`src/rtl/usb_tx_pkg.sv`:
```
// Shared types and constants for the USB packet transmit path.
package usb_tx_pkg;

  typedef enum logic [2:0] {
    IDLE,
    SYNC,
    PID,
    DATA,
    CRC,
    EOP
  } state_t;

  localparam logic [15:0] CRC16_POLY = 16'h8005;

  localparam logic [7:0] PID_DATA0 = 8'hC3;
  localparam logic [7:0] PID_DATA1 = 8'h4B;
  localparam logic [7:0] PID_ACK   = 8'hD2;

  // Bit-reverse a 16-bit word; turns the MSB-first polynomial into its LSB-first form.
  function automatic logic [15:0] reflect16(input logic [15:0] v);
    logic [15:0] r;
    r = '0;
    for (int i = 0; i < 16; i++) begin
      r[i] = v[15-i];
    end
    return r;
  endfunction

endpackage

```
`src/rtl/usb_crc16_serial.sv`:
```
// Bit-serial CRC16 in reflected (LSB-first) form; one data bit per enabled cycle.
module usb_crc16_serial
  import usb_tx_pkg::*;
#(
  parameter logic [15:0] CRC_INIT = 16'hFFFF
) (
  input  logic        clk,
  input  logic        nRST,
  input  logic        clr,
  input  logic        en,
  input  logic        din,
  output logic [15:0] crc,
  output logic [15:0] crc_next
);

  localparam logic [15:0] POLY_REFL = reflect16(CRC16_POLY);

  // crc_next lets the sequencer capture the value that includes the bit being sent now.
  always_comb begin
    crc_next = {1'b0, crc[15:1]} ^ ((crc[0] ^ din) ? POLY_REFL : 16'h0000);
  end

  always_ff @(posedge clk or negedge nRST) begin
    if (!nRST) begin
      crc <= 16'h0000;
    end else if (clr) begin
      crc <= CRC_INIT;
    end else if (en) begin
      crc <= crc_next;
    end
  end

endmodule

```
`src/rtl/usb_tx_sequencer.sv`:
```
// Packet TX sequencer: serialises SYNC, PID, payload and CRC16 LSB-first, then requests EOP.
module usb_tx_sequencer
  import usb_tx_pkg::*;
#(
  parameter logic [7:0]  SYNC_BYTE = 8'h80,
  parameter logic [15:0] CRC_INIT  = 16'hFFFF
) (
  input  logic       clk,
  input  logic       nRST,
  input  logic       start,
  input  logic [7:0] pid,
  input  logic       has_data,
  input  logic       crc_en,
  input  logic [7:0] tx_data,
  input  logic       tx_valid,
  input  logic       tx_last,
  output logic       tx_ready,
  input  logic       stuff_stall,
  output logic       bit_out,
  output logic       bit_en,
  output logic       eop_req,
  input  logic       eop_done,
  output logic       busy,
  output logic       done,
  output logic       underrun
);

  state_t      state;
  state_t      state_nxt;
  logic [15:0] shift;
  logic [2:0]  bit_cnt;
  logic        crc_hi;
  logic [7:0]  pid_r;
  logic        has_data_r;
  logic        crc_en_r;
  logic        last_r;
  logic        done_r;

  logic [15:0] crc;
  logic [15:0] crc_next;
  logic [15:0] crc_src;

  logic sending;
  logic advance;
  logic field_end;
  logic fetch;
  logic take;
  logic crc_load;
  logic accept;

  always_comb begin
    sending   = (state == SYNC) || (state == PID) || (state == DATA) || (state == CRC);
    advance   = sending && !stuff_stall;
    field_end = advance && (bit_cnt == 3'd7) && ((state != CRC) || crc_hi);
    fetch     = field_end && (((state == PID) && has_data_r) || ((state == DATA) && !last_r));
    take      = fetch && tx_valid;
    crc_load  = field_end && crc_en_r &&
                (((state == PID) && !has_data_r) || ((state == DATA) && last_r));
    accept    = (state == IDLE) && start;
    // In DATA the final bit is being folded in this very cycle, so use the look-ahead value.
    crc_src   = (state == DATA) ? crc_next : crc;
  end

  usb_crc16_serial #(
    .CRC_INIT (CRC_INIT)
  ) u_crc (
    .clk      (clk),
    .nRST     (nRST),
    .clr      (accept),
    .en       ((state == DATA) && advance),
    .din      (shift[0]),
    .crc      (crc),
    .crc_next (crc_next)
  );

  // State register
  always_ff @(posedge clk or negedge nRST) begin
    if (!nRST) begin
      state  <= IDLE;
      done_r <= 1'b0;
    end else begin
      state  <= state_nxt;
      done_r <= (state == EOP) && eop_done;
    end
  end

  // Next-state logic
  always_comb begin
    state_nxt = state;
    case (state)
      IDLE: if (start) state_nxt = SYNC;
      SYNC: if (field_end) state_nxt = PID;
      PID: begin
        if (field_end) begin
          if (has_data_r)    state_nxt = tx_valid ? DATA : EOP;
          else if (crc_en_r) state_nxt = CRC;
          else               state_nxt = EOP;
        end
      end
      DATA: begin
        if (field_end) begin
          if (last_r) state_nxt = crc_en_r ? CRC : EOP;
          else        state_nxt = tx_valid ? DATA : EOP;
        end
      end
      CRC:  if (field_end) state_nxt = EOP;
      EOP:  if (eop_done) state_nxt = IDLE;
      default: state_nxt = IDLE;
    endcase
  end

  // Outputs
  always_comb begin
    bit_en   = sending;
    bit_out  = sending && shift[0];
    tx_ready = fetch;
    underrun = fetch && !tx_valid;
    eop_req  = (state == EOP);
    busy     = (state != IDLE);
    done     = done_r;
  end

  // Shift register, bit counter and latched packet fields
  always_ff @(posedge clk or negedge nRST) begin
    if (!nRST) begin
      shift      <= 16'h0000;
      bit_cnt    <= 3'd0;
      crc_hi     <= 1'b0;
      pid_r      <= 8'h00;
      has_data_r <= 1'b0;
      crc_en_r   <= 1'b0;
      last_r     <= 1'b0;
    end else if (accept) begin
      pid_r      <= pid;
      has_data_r <= has_data;
      crc_en_r   <= crc_en;
      shift      <= {8'h00, SYNC_BYTE};
      bit_cnt    <= 3'd0;
      crc_hi     <= 1'b0;
      last_r     <= 1'b0;
    end else if (advance) begin
      bit_cnt <= bit_cnt + 3'd1;
      if ((state == CRC) && (bit_cnt == 3'd7)) crc_hi <= 1'b1;
      if (field_end && (state == SYNC)) begin
        shift <= {8'h00, pid_r};
      end else if (take) begin
        shift  <= {8'h00, tx_data};
        last_r <= tx_last;
      end else if (crc_load) begin
        shift <= ~crc_src;
      end else begin
        shift <= {1'b0, shift[15:1]};
      end
    end
  end

endmodule

```
`config.mk`:
```
export PLATFORM = ihp-sg13g2
export DESIGN_NAME = usb_tx_sequencer
export DESIGN_NICKNAME = d
export VERILOG_FILES = /design/src/rtl/usb_tx_pkg.sv /design/src/rtl/usb_crc16_serial.sv /design/src/rtl/usb_tx_sequencer.sv
export SDC_FILE = /design/constraint.sdc
export NUM_CORES = 1
export LEC_CHECK = 0
export BUFFER_PORTS_ARGS = -buffer_cell sg13g2_buf_1
export CORE_ASPECT_RATIO = 1.25
export CORE_UTILIZATION = 45
export DETAILED_ROUTE_END_ITERATION = 6
export HOLD_SLACK_MARGIN = 0.06
export SLEW_MARGIN = 20
export SYNTH_ARGS = -nofsm -noshare
export SYNTH_HDL_FRONTEND = slang
export SYNTH_SLANG_ARGS = --single-unit
export TNS_END_PERCENT = 30
```
`constraint.sdc`:
```
create_clock -name clk -period 1.19 [get_ports clk]
set_input_delay 0.119 -clock clk [delete_from_list [all_inputs] [get_ports clk]]
set_output_delay 0.119 -clock clk [all_outputs]
set_load 0.1 [all_outputs]
```
# == Word-level counts from Yosys, hierarchy flattened ==
# Cells that the tools add are included.
# W data, S select, Z words.
# word_totals
ff_bits,51
in_bits,25
output_inout_bits,7
word_cells,94
# classes
add_sub_neg,1
eq_ne,14
mux,29
n_bitwise,3
n_reduce_logical,37
# ops
cell,count
$mux W16,9
$mux W3,11
$logic_and A1 B1 Y1,18
$pmux W3 S6,1
$not A16 Y16,1
$xor A15 B16 Y16,1
$ne A2 B2 Y1 const B,6
$eq A3 B3 Y1 const B,3
$mux W1,8
$reduce_bool A2 Y1,4
$eq A3 B2 Y1 const B,2
$logic_or A1 B1 Y1,6
$reduce_and A6 Y1,1
$logic_not A1 Y1,4
$add A3 B1 Y3 const B,1
$eq A3 B1 Y1 const B,1
$logic_not A3 Y1,1
$ne A3 B3 Y1 const B,1
$reduce_and A3 Y1,1
$reduce_bool A3 Y1,1
$ne A2 B1 Y1 const B,1
$reduce_and A2 Y1,1
$xor A1 B1 Y1,1

# == Logic depth before layout (Yosys ltp) ==
# Gate-level depths: netlist of run 1.
# depth
word_depth,14
mapped_depth,8
depth_no_buf,5

# == Hierarchy ==
# Synthesis of run 1 repeated with hierarchy kept, for this count alone.
# hier_totals
hier_cells,359
area_unflattened_um2,5813.1
# modules_own_cells
mod,n_inst,cells_each,area_per_inst_um2,seq_area_each_um2
usb_tx_sequencer,1,287,4381.5,1714.6
usb_crc16_serial,1,72,1431.6,783.8

# == Worst setup path before layout of run 1 ==
# No wires, ideal clock.
# synth_path
path_type,register -> output
start,reg bit_cnt[2]
end,out underrun
arrival_time_ns,1.641
required_ns,1.071
setup_slack_ns,-0.570
stages_incl_launch_ff,6
n_path_buf,1
cell_sequence,dfrbpq_1 nand3_1 buf_4 nor3_2 and2_1 nor2b_1
# synth_via
elab_chain_len,5
# synth_rtl
item,line_no,source
"start, declared",usb_tx_sequencer.sv:31,logic [2:0] bit_cnt;
"start signal, assigned",usb_tx_sequencer.sv:142,bit_cnt <= bit_cnt + 3'd1;
$eq A3 B3 Y1,usb_tx_sequencer.sv:54,field_end = advance && (bit_cnt == 3'd7) && ((state != CRC) || crc_hi);
$logic_and A1 B1 Y1 (2 in a row),usb_tx_sequencer.sv:54,
$logic_and A1 B1 Y1,usb_tx_sequencer.sv:55,fetch = field_end && (((state == PID) && has_data_r) || ((state == DATA) && !last_r));
named net tx_ready,usb_tx_sequencer.sv:17,"output logic tx_ready,"
$logic_and A1 B1 Y1,usb_tx_sequencer.sv:117,underrun = fetch && !tx_valid;
"end, declared",usb_tx_sequencer.sv:25,output logic underrun
# The timed path passes the listed nets, and every way through them passes these cells.

# == Final worst setup path of run 1 ==
# layout_path
start,reg state[0]
end,out underrun
# layout_via
elab_chain_len,9
word_cells_on_any_way,17
cone_classes,5 x eq/ne; 12 x reduce/logical
# layout_rtl
item,line_no,source
"start, declared",usb_tx_sequencer.sv:28,state_t state;
"start signal, assigned",usb_tx_sequencer.sv:82,state <= state_nxt;
$eq A3 B1 Y1 or $eq A3 B2 Y1 (tied branches),"usb_tx_sequencer.sv:52, usb_tx_sequencer.sv:55",
$logic_or A1 B1 Y1 (3 in a row),usb_tx_sequencer.sv:52,sending = (state == SYNC) || (state == PID) || (state == DATA) || (state == CRC);
$logic_and A1 B1 Y1,usb_tx_sequencer.sv:53,advance = sending && !stuff_stall;
$logic_and A1 B1 Y1 (2 in a row),usb_tx_sequencer.sv:54,
$logic_and A1 B1 Y1 *,usb_tx_sequencer.sv:55,
$logic_and A1 B1 Y1 *,usb_tx_sequencer.sv:117,
# Mark *: on every way between the ends. The rest lies on a longest branch, timed or not.

==> reports/summary.txt, run 1 <==
CTS tree - built
Hpwl dp - 7.70 mm
Hold_sp - has_data
Most frequent cells after synthesis - dfrbpq_1, nand2_1, o21ai_1, inv_1, a21oi_1
Hold path cells - 2
Mean post-synth cell area - 16.1 um2
Post-synth top area cell - dfrbpq_1
Wl on Metal2 - 5.69 mm
Pins over their fanout limit - 0
Well tap count - 0
Pre-CTS WS - -0.0149 ns
Final core utilization - 56.5%
Storage element area - 2510 um2
Critical path, cell by cell - nor2b_2, or2_1, and2_2, nor2b_2, buf_8
N_diodes - 0
Reg2Reg Setup Slack - 0.04 ns
Synth Flop Type - dfrbpq_1
Vias - 2584
VDD IR-drop max - 0.00908 V
Hold WS - 0.0756 ns
Slowest CP cell - dfrbpq_2
FF-to-FF path depth - 8
Worst hold-check path type - in2reg
Seq pwr share - 52.2%
Worst EP arrival - 1.07 ns
Synth unique cells - 31
R2r endpoint - shift[0]
Status - finished with violations
Max-slew violations - 0
Critical path fanouts, max - 7
Clk Latency, worst-skew pair - 0.24 ns
Max-Cap Viols - 0
1st-iter DRT viols - 165
Clock sinks - 51
Area of the multi-input gates - 2430 um2
I/O pin total - 32
Average vias per placed instance - 6.02
Root Driver - buf_4
Row count - 31
DP Cell Count - 390
Sw frac - 30.1%
Final WS setup - -0.00203 ns
Fillers - 636
Clock skew - 0.00673 ns
Ranking of synthesized cells by area - dfrbpq_1, o21ai_1, mux2_1
Startpoint Class - flop
Max stage delay on crit path - 0.23 ns
Reg-to-reg critical path startpoint - state[0]
Synth Register Bits - 51
Post-synth top area share - 47.3%
Number of nets with antenna violations after routing - 0
Kind of critical path - reg2out
Largest net degree at the start of global routing - 9
Layout cell share with drive strength beyond 1 - 20.0%
Initial cell density of the core - 46.7%
Total DRC errors in the routed layout - 0
First-pass GRT wire length - 16.0 mm
Placer Congestion - 0.453
RSZ-0062 raised after global routing - true
Chip height - 156 um
Tightest Pin Transition - 0.422 ns
GR Overflow Total - 0
Fmax - 839 MHz
Vias in the first global route - 2606
Yosys warns - 1
Combinational share of power - 35.4%
Sw Pwr - 0.00165 W
Synth Cell Area - 5280 um2
WL Metal3 - 3.98 mm
I/O Buffers - 31
Setup TNS - -0.00203 ns
Top-count cell post-synth - dfrbpq_1
CP dominant cell by count - nor2b_2
CTS Buf Count - 9
Syn_nets - 353
Detailed Routing Iterations Pass 1 - 4
Overall routing resource usage - 6.90%
Wire length on Metal4 - 389 um
Area grow syn2layout - 20.9%
Nature of the critical path endpoint - output pin
Final Instance Count excl. Fillers - 429
P per Cell Area - 856 nW/um2
Crit path required time - 1.07 ns
Static Leak - 343 nW
Nets - 451
Fin crit period - 1.19 ns
Clk slew on worst S/H paths - 0.05 ns
Max_slew headroom - 83.2%
Final Hold Viols - 0
Hold path endpoint - has_data_r
Antenna violations before repair - 0
Final period util - 100%
H-Tree Depth - 3
Post-synthesis sequential area ratio - 47.3%
CORE AREA - 11300 um2
Chip Width - 132 um
Syn Inst Count - 328
Maximum buffer depth of the clock tree - 2
Clk pwr share - 12.4%
Internal power - 0.00382 W
Failing checks - negative setup slack
Routed WL - 10.1 mm
Setup violators final - 1
Die area - 20600 um2
Routed length per instance - 23.5 um
registers in the layout (all words and copies together), names as in the netlist:
signal	count
crc_hi	1
has_data_r	1
bit_cnt	3
done	1
shift	16
state	3
u_crc.crc	16
last_r	1
crc_en_r	1
pid_r	8
power groups by stage:
stage | clock (W) | sequential (W) | combinational (W)
3_5_place_dp | 0 | 0.00288 | 0.00178
5_1_grt | 0.000757 | 0.00288 | 0.00211
4_1_cts | 0.000692 | 0.00285 | 0.00183
3_3_place_gp | 0 | 0.00287 | 0.00176
2_1_floorplan | 0 | 0.00285 | 0.00124
6_report | 0.000677 | 0.00285 | 0.00194
per-stage QoR:
stage	instance area (um2)	power, W
after floorplan	5310	0.00409
after global placement	5840	0.00463
after detailed placement	5840	0.00466
after CTS	6210	0.00537
after global routing	6390	0.00574
final	6390	0.00547
kinds of logic (layout without fill, tap and decap cells):
family	Yosys count	in the layout	synth area share, %
flip-flops	51	51	47.3
AND/OR/NAND/NOR	114	114	20.3
AO/OA/AOI/OAI	86	86	16.5
multiplexers	18	18	6.18
buffers and inverters	52	153	7.76
XOR/XNOR	7	7	1.92
placed cells by master (no fill, tap or decap), types with 3 or more instances in the layout:
| cell type | count |
|---|---|
| o21ai_1 | 38 |
| buf_1 | 60 |
| buf_8 | 10 |
| and2_1 | 3 |
| a21o_1 | 7 |
| mux2_1 | 18 |
| a221oi_1 | 8 |
| dfrbpq_1 | 45 |
| buf_2 | 21 |
| and2_2 | 3 |
| nor2b_2 | 3 |
| a21oi_1 | 18 |
| nand3_1 | 10 |
| nor3_2 | 15 |
| buf_4 | 14 |
| inv_1 | 36 |
| nor2_2 | 6 |
| a22oi_1 | 13 |
| dlygate4sd3_1 | 11 |
| nor2b_1 | 4 |
| dfrbpq_2 | 6 |
| nor2_1 | 7 |
| xnor2_1 | 5 |
| nand2_1 | 45 |
critical path, delay by kind of cell (launching register included):
kind,cells,cell delay [ns]
simple gates,4,0.49
flops,1,0.23
buf+inv,1,0.12
how the worst max path moves through the flow:
stage | from | endpoint | slack [ns] | depth (start not counted)
global route | state[0] | underrun | -0.08 | 5
CTS | state[2] | underrun | -0.02 | 5
floorplan | bit_cnt[2] | underrun | -0.16 | 5
detailed placement | bit_cnt[2] | shift[13] | -0.01 | 6
global placement | bit_cnt[2] | shift[13] | 0.004 | 6
finish | state[0] | underrun | -0.002 | 5
layer usage:
metal / vias to the layer above / global-route usage [%] / share of wire [%]
Metal5: - / 0 / 0
Metal1: 1359 / - / -
Metal4: 0 / 0 / 3.9
Metal3: 70 / 9.61 / 40
Metal2: 1155 / 19.3 / 57
layout make-up:
type | instances | area share [%]
Inverter | 32 | 2.75
Sequential cell | 51 | 39.3
Clock buffer | 9 | 2.04
Clock inverter | 5 | 0.426
Timing Repair Buffer | 107 | 17.4
Multi-Input combinational cell | 225 | 38.1
timing repair:
action | 4_1_cts | 5_1_grt
resized for setup | 7 | 19
pin swaps | 2 | 19
hold endpoints to repair | 11 | 0
endpoints found under the setup margin | 7 | 35
setup buffers | 2 | 12
hold buffers | 11 | 0
Note: power is estimated with default switching activity, not from simulation.
==> inputs of run 2 (changes only) <==
CTS_BUF_LIST = sg13g2_buf_4 sg13g2_buf_8   (was default)
PLACE_DENSITY_LB_ADDON = 0.15   (was default)
==> run 2 against run 1 <==
The flow still finishes with violations (negative setup slack). Via count down 2.4%. Flip-flop and latch count unchanged. Register-to-register slack worse by 0.04 ns. Fmax decreased by 1.4%. Routed wire length hardly changed. Worst hold slack improved by 0.059 ns. Final cell count is 0.23% lower. Core utilization grew 0.14 points. Global-route usage increased by 0.069 points. Clock power shrank 0.9%. Critical path depth increased by 1. Critical path type unchanged. Critical endpoint unchanged. Largest power group unchanged. Highest routed layer unchanged.
==> reports/summary.txt, run 2 (synthesized netlist as in run 1, its figures left out) <==
Regs by FF count - shift x16, u_crc.crc x16, pid_r x8
Startpoint Class - flop
Detailed Routing Iterations Pass 1 - 4 (unchanged)
CP dominant cell by count - buf_8
Most frequent cells in the layout - buf_1, dfrbpq_1, nand2_1
Total DRC errors in the routed layout - 0 (unchanged)
Tightest Pin Transition - 0.422 ns (+0.000326 ns)
Seq pwr share - 52.3% (about the same)
Final Hold Viols - 0 (unchanged)
Worst EP arrival - 1.09 ns (+0.02 ns)
Reg2Reg Setup Slack - 0 ns (-0.04 ns)
Pins over their fanout limit - 0 (unchanged)
CTS tree - built
First-pass GRT wire length - 16.1 mm (+0.95%)
Largest net degree at the start of global routing - 9 (unchanged)
P per Cell Area - 851 nW/um2 (-0.55%)
Clk Latency, worst-skew pair - 0.24 ns (about the same)
Die area - 20600 um2 (unchanged)
CP delay by family, top - simple AND/OR/NAND/NOR gates
Hold WS - 0.134 ns (+0.0588 ns)
Crit path required time - 1.07 ns (about the same)
R2r endpoint - shift[3]
Average vias per placed instance - 5.89 (-2.2%)
Root Driver - buf_4
Setup crit end - underrun
Fillers - 638 (+0.31%)
Kind of critical path - reg2out
Hpwl dp - 7.88 mm (+2.4%)
Routed WL - 10.1 mm (about the same)
CORE AREA - 11300 um2 (unchanged)
Number of nets with antenna violations after routing - 0 (unchanged)
Max-slew violations - 0 (unchanged)
CTS Buf Count - 9 (unchanged)
Clk pwr share - 12.3% (about the same)
N_diodes - 0 (unchanged)
H-Tree Depth - 3 (unchanged)
Well tap count - 0 (unchanged)
Max stage delay on crit path - 0.21 ns (-0.02 ns)
RSZ-0062 raised after global routing - true
Clock sinks - 51 (unchanged)
Row count - 31 (unchanged)
Fin crit period - 1.21 ns (+0.0165 ns)
Worst hold-check path type - in2async
Final core utilization - 56.7% (+0.14 points)
Maximum buffer depth of the clock tree - 2 (unchanged)
Max_slew headroom - 83.2% (about the same)
Placer Congestion - 0.450 (-0.51%)
Most common cell after layout, fill and taps aside - buf_1
Initial cell density of the core - 46.7% (unchanged)
Chip height - 156 um (unchanged)
Status - finished with violations
Overall routing resource usage - 6.97% (+0.069 points)
Critical path fanouts, max - 5 (-2)
Layout cell share with drive strength beyond 1 - 18.7% (-1.4 points)
Static Leak - 343 nW (about the same)
Routed length per instance - 23.5 um (+0.20%)
FF-to-FF path depth - 7 (-1)
I/O Buffers - 31 (unchanged)
WP depth - 6 (+1)
Setup violators final - 1 (unchanged)
Antenna violations before repair - 0 (unchanged)
Fmax - 827 MHz (-1.4%)
Slowest CP cell - dfrbpq_2
Sw frac - 29.8% (-0.27 points)
Failing checks - negative setup slack
Internal power - 0.00382 W (about the same)
Vias - 2522 (-2.4%)
I/O pin total - 32 (unchanged)
Max-Cap Viols - 0 (unchanged)
Area grow syn2layout - 21.2%
Chip Width - 132 um (unchanged)
Final period util - 102% (+1.4 points)
Nets - 450 (-0.22%)
WP buf/inv - 2 (+1)
Reg-to-reg critical path startpoint - state[0]
Combinational share of power - 35.4% (about the same)
Final WS setup - -0.0185 ns (-0.0165 ns)
Vias in the first global route - 2574 (-1.2%)
1st-iter DRT viols - 116 (-30%)
Sw Pwr - 0.00163 W (-1.2%)
VDD IR-drop max - 0.00974 V (+7.3%)
Clk slew on worst S/H paths - 0.05 ns (about the same)
Critical path, cell by cell - buf_8, nand2b_2, nor3_2, and2_2, nor2b_2, buf_8
CP startpoint - state[1]
Clock skew - 0.00615 ns (-0.000580 ns)
GR Overflow Total - 0 (unchanged)
Nature of the critical path endpoint - output pin
[run 2: through the flow]
step	cell area, um2	setup TNS, ns	cells	setup WS, ns	total power [W]
detailed placement	5910	-0.000298	396	-0.000298	0.00466
floorplan	5310	-0.221	328	-0.158	0.00409
CTS	6330	-0.0102	426	-0.0102	0.00542
global route	6400	-1.10	428	-0.100	0.00574
global placement	5910	0	396	0.00868	0.00463
finish	6400	-0.0185	428	-0.0185	0.00545
[run 2: routing by layer]
layer   share of wire, %  global-route usage [%]  wire (um)  vias up
Metal3                42                    10.1       4260       30
Metal5                 0                       0          0        -
Metal1                 -                       -          -     1357
Metal4               1.6                   0.139        156        0
Metal2                56                    18.8       5640     1135
[run 2: worst min path at each step]
stage	slack, ns	end	cells after the start
finish	0.13	u_crc.crc[9]	1
global route	0.13	shift[1]	3
CTS	0.07	pid_r[7]	2
detailed placement	0.28	pid_r[6]	3
global placement	0.27	shift[9]	2
floorplan	0.21	done	1
[run 2: layout make-up]
type / count / area, um2 / share of cell area [%]
Clock buffer: 9 / 131 / 2.04
Clock inverter: 5 / 27.2 / 0.425
Inverter: 32 / 176 / 2.75
Multi-Input combinational cell: 225 / 2420 / 37.8
Sequential cell: 51 / 2510 / 39.1
Timing Repair Buffer: 106 / 1140 / 17.9
[run 2: timing repair]
| action | 4_1_cts | 5_1_grt |
|---|---|---|
| setup buffers | 5 | 1 |
| gates resized for setup | 5 | 10 |
| pin swaps | 5 | 4 |
| hold endpoints to repair | 11 | 1 |
| hold buffers | 11 | 1 |
| setup endpoints to repair | 8 | 47 |
| gates cloned | 0 | 0 |
[run 2: power by group through the flow]
stage               Sequential, W  Clock [W]  Combinational, W
floorplan                 0.00285          0           0.00124
global placement          0.00287          0           0.00176
detailed placement        0.00288          0           0.00178
CTS                       0.00285   0.000691           0.00188
global route              0.00287   0.000761           0.00211
finish                    0.00285   0.000671           0.00193
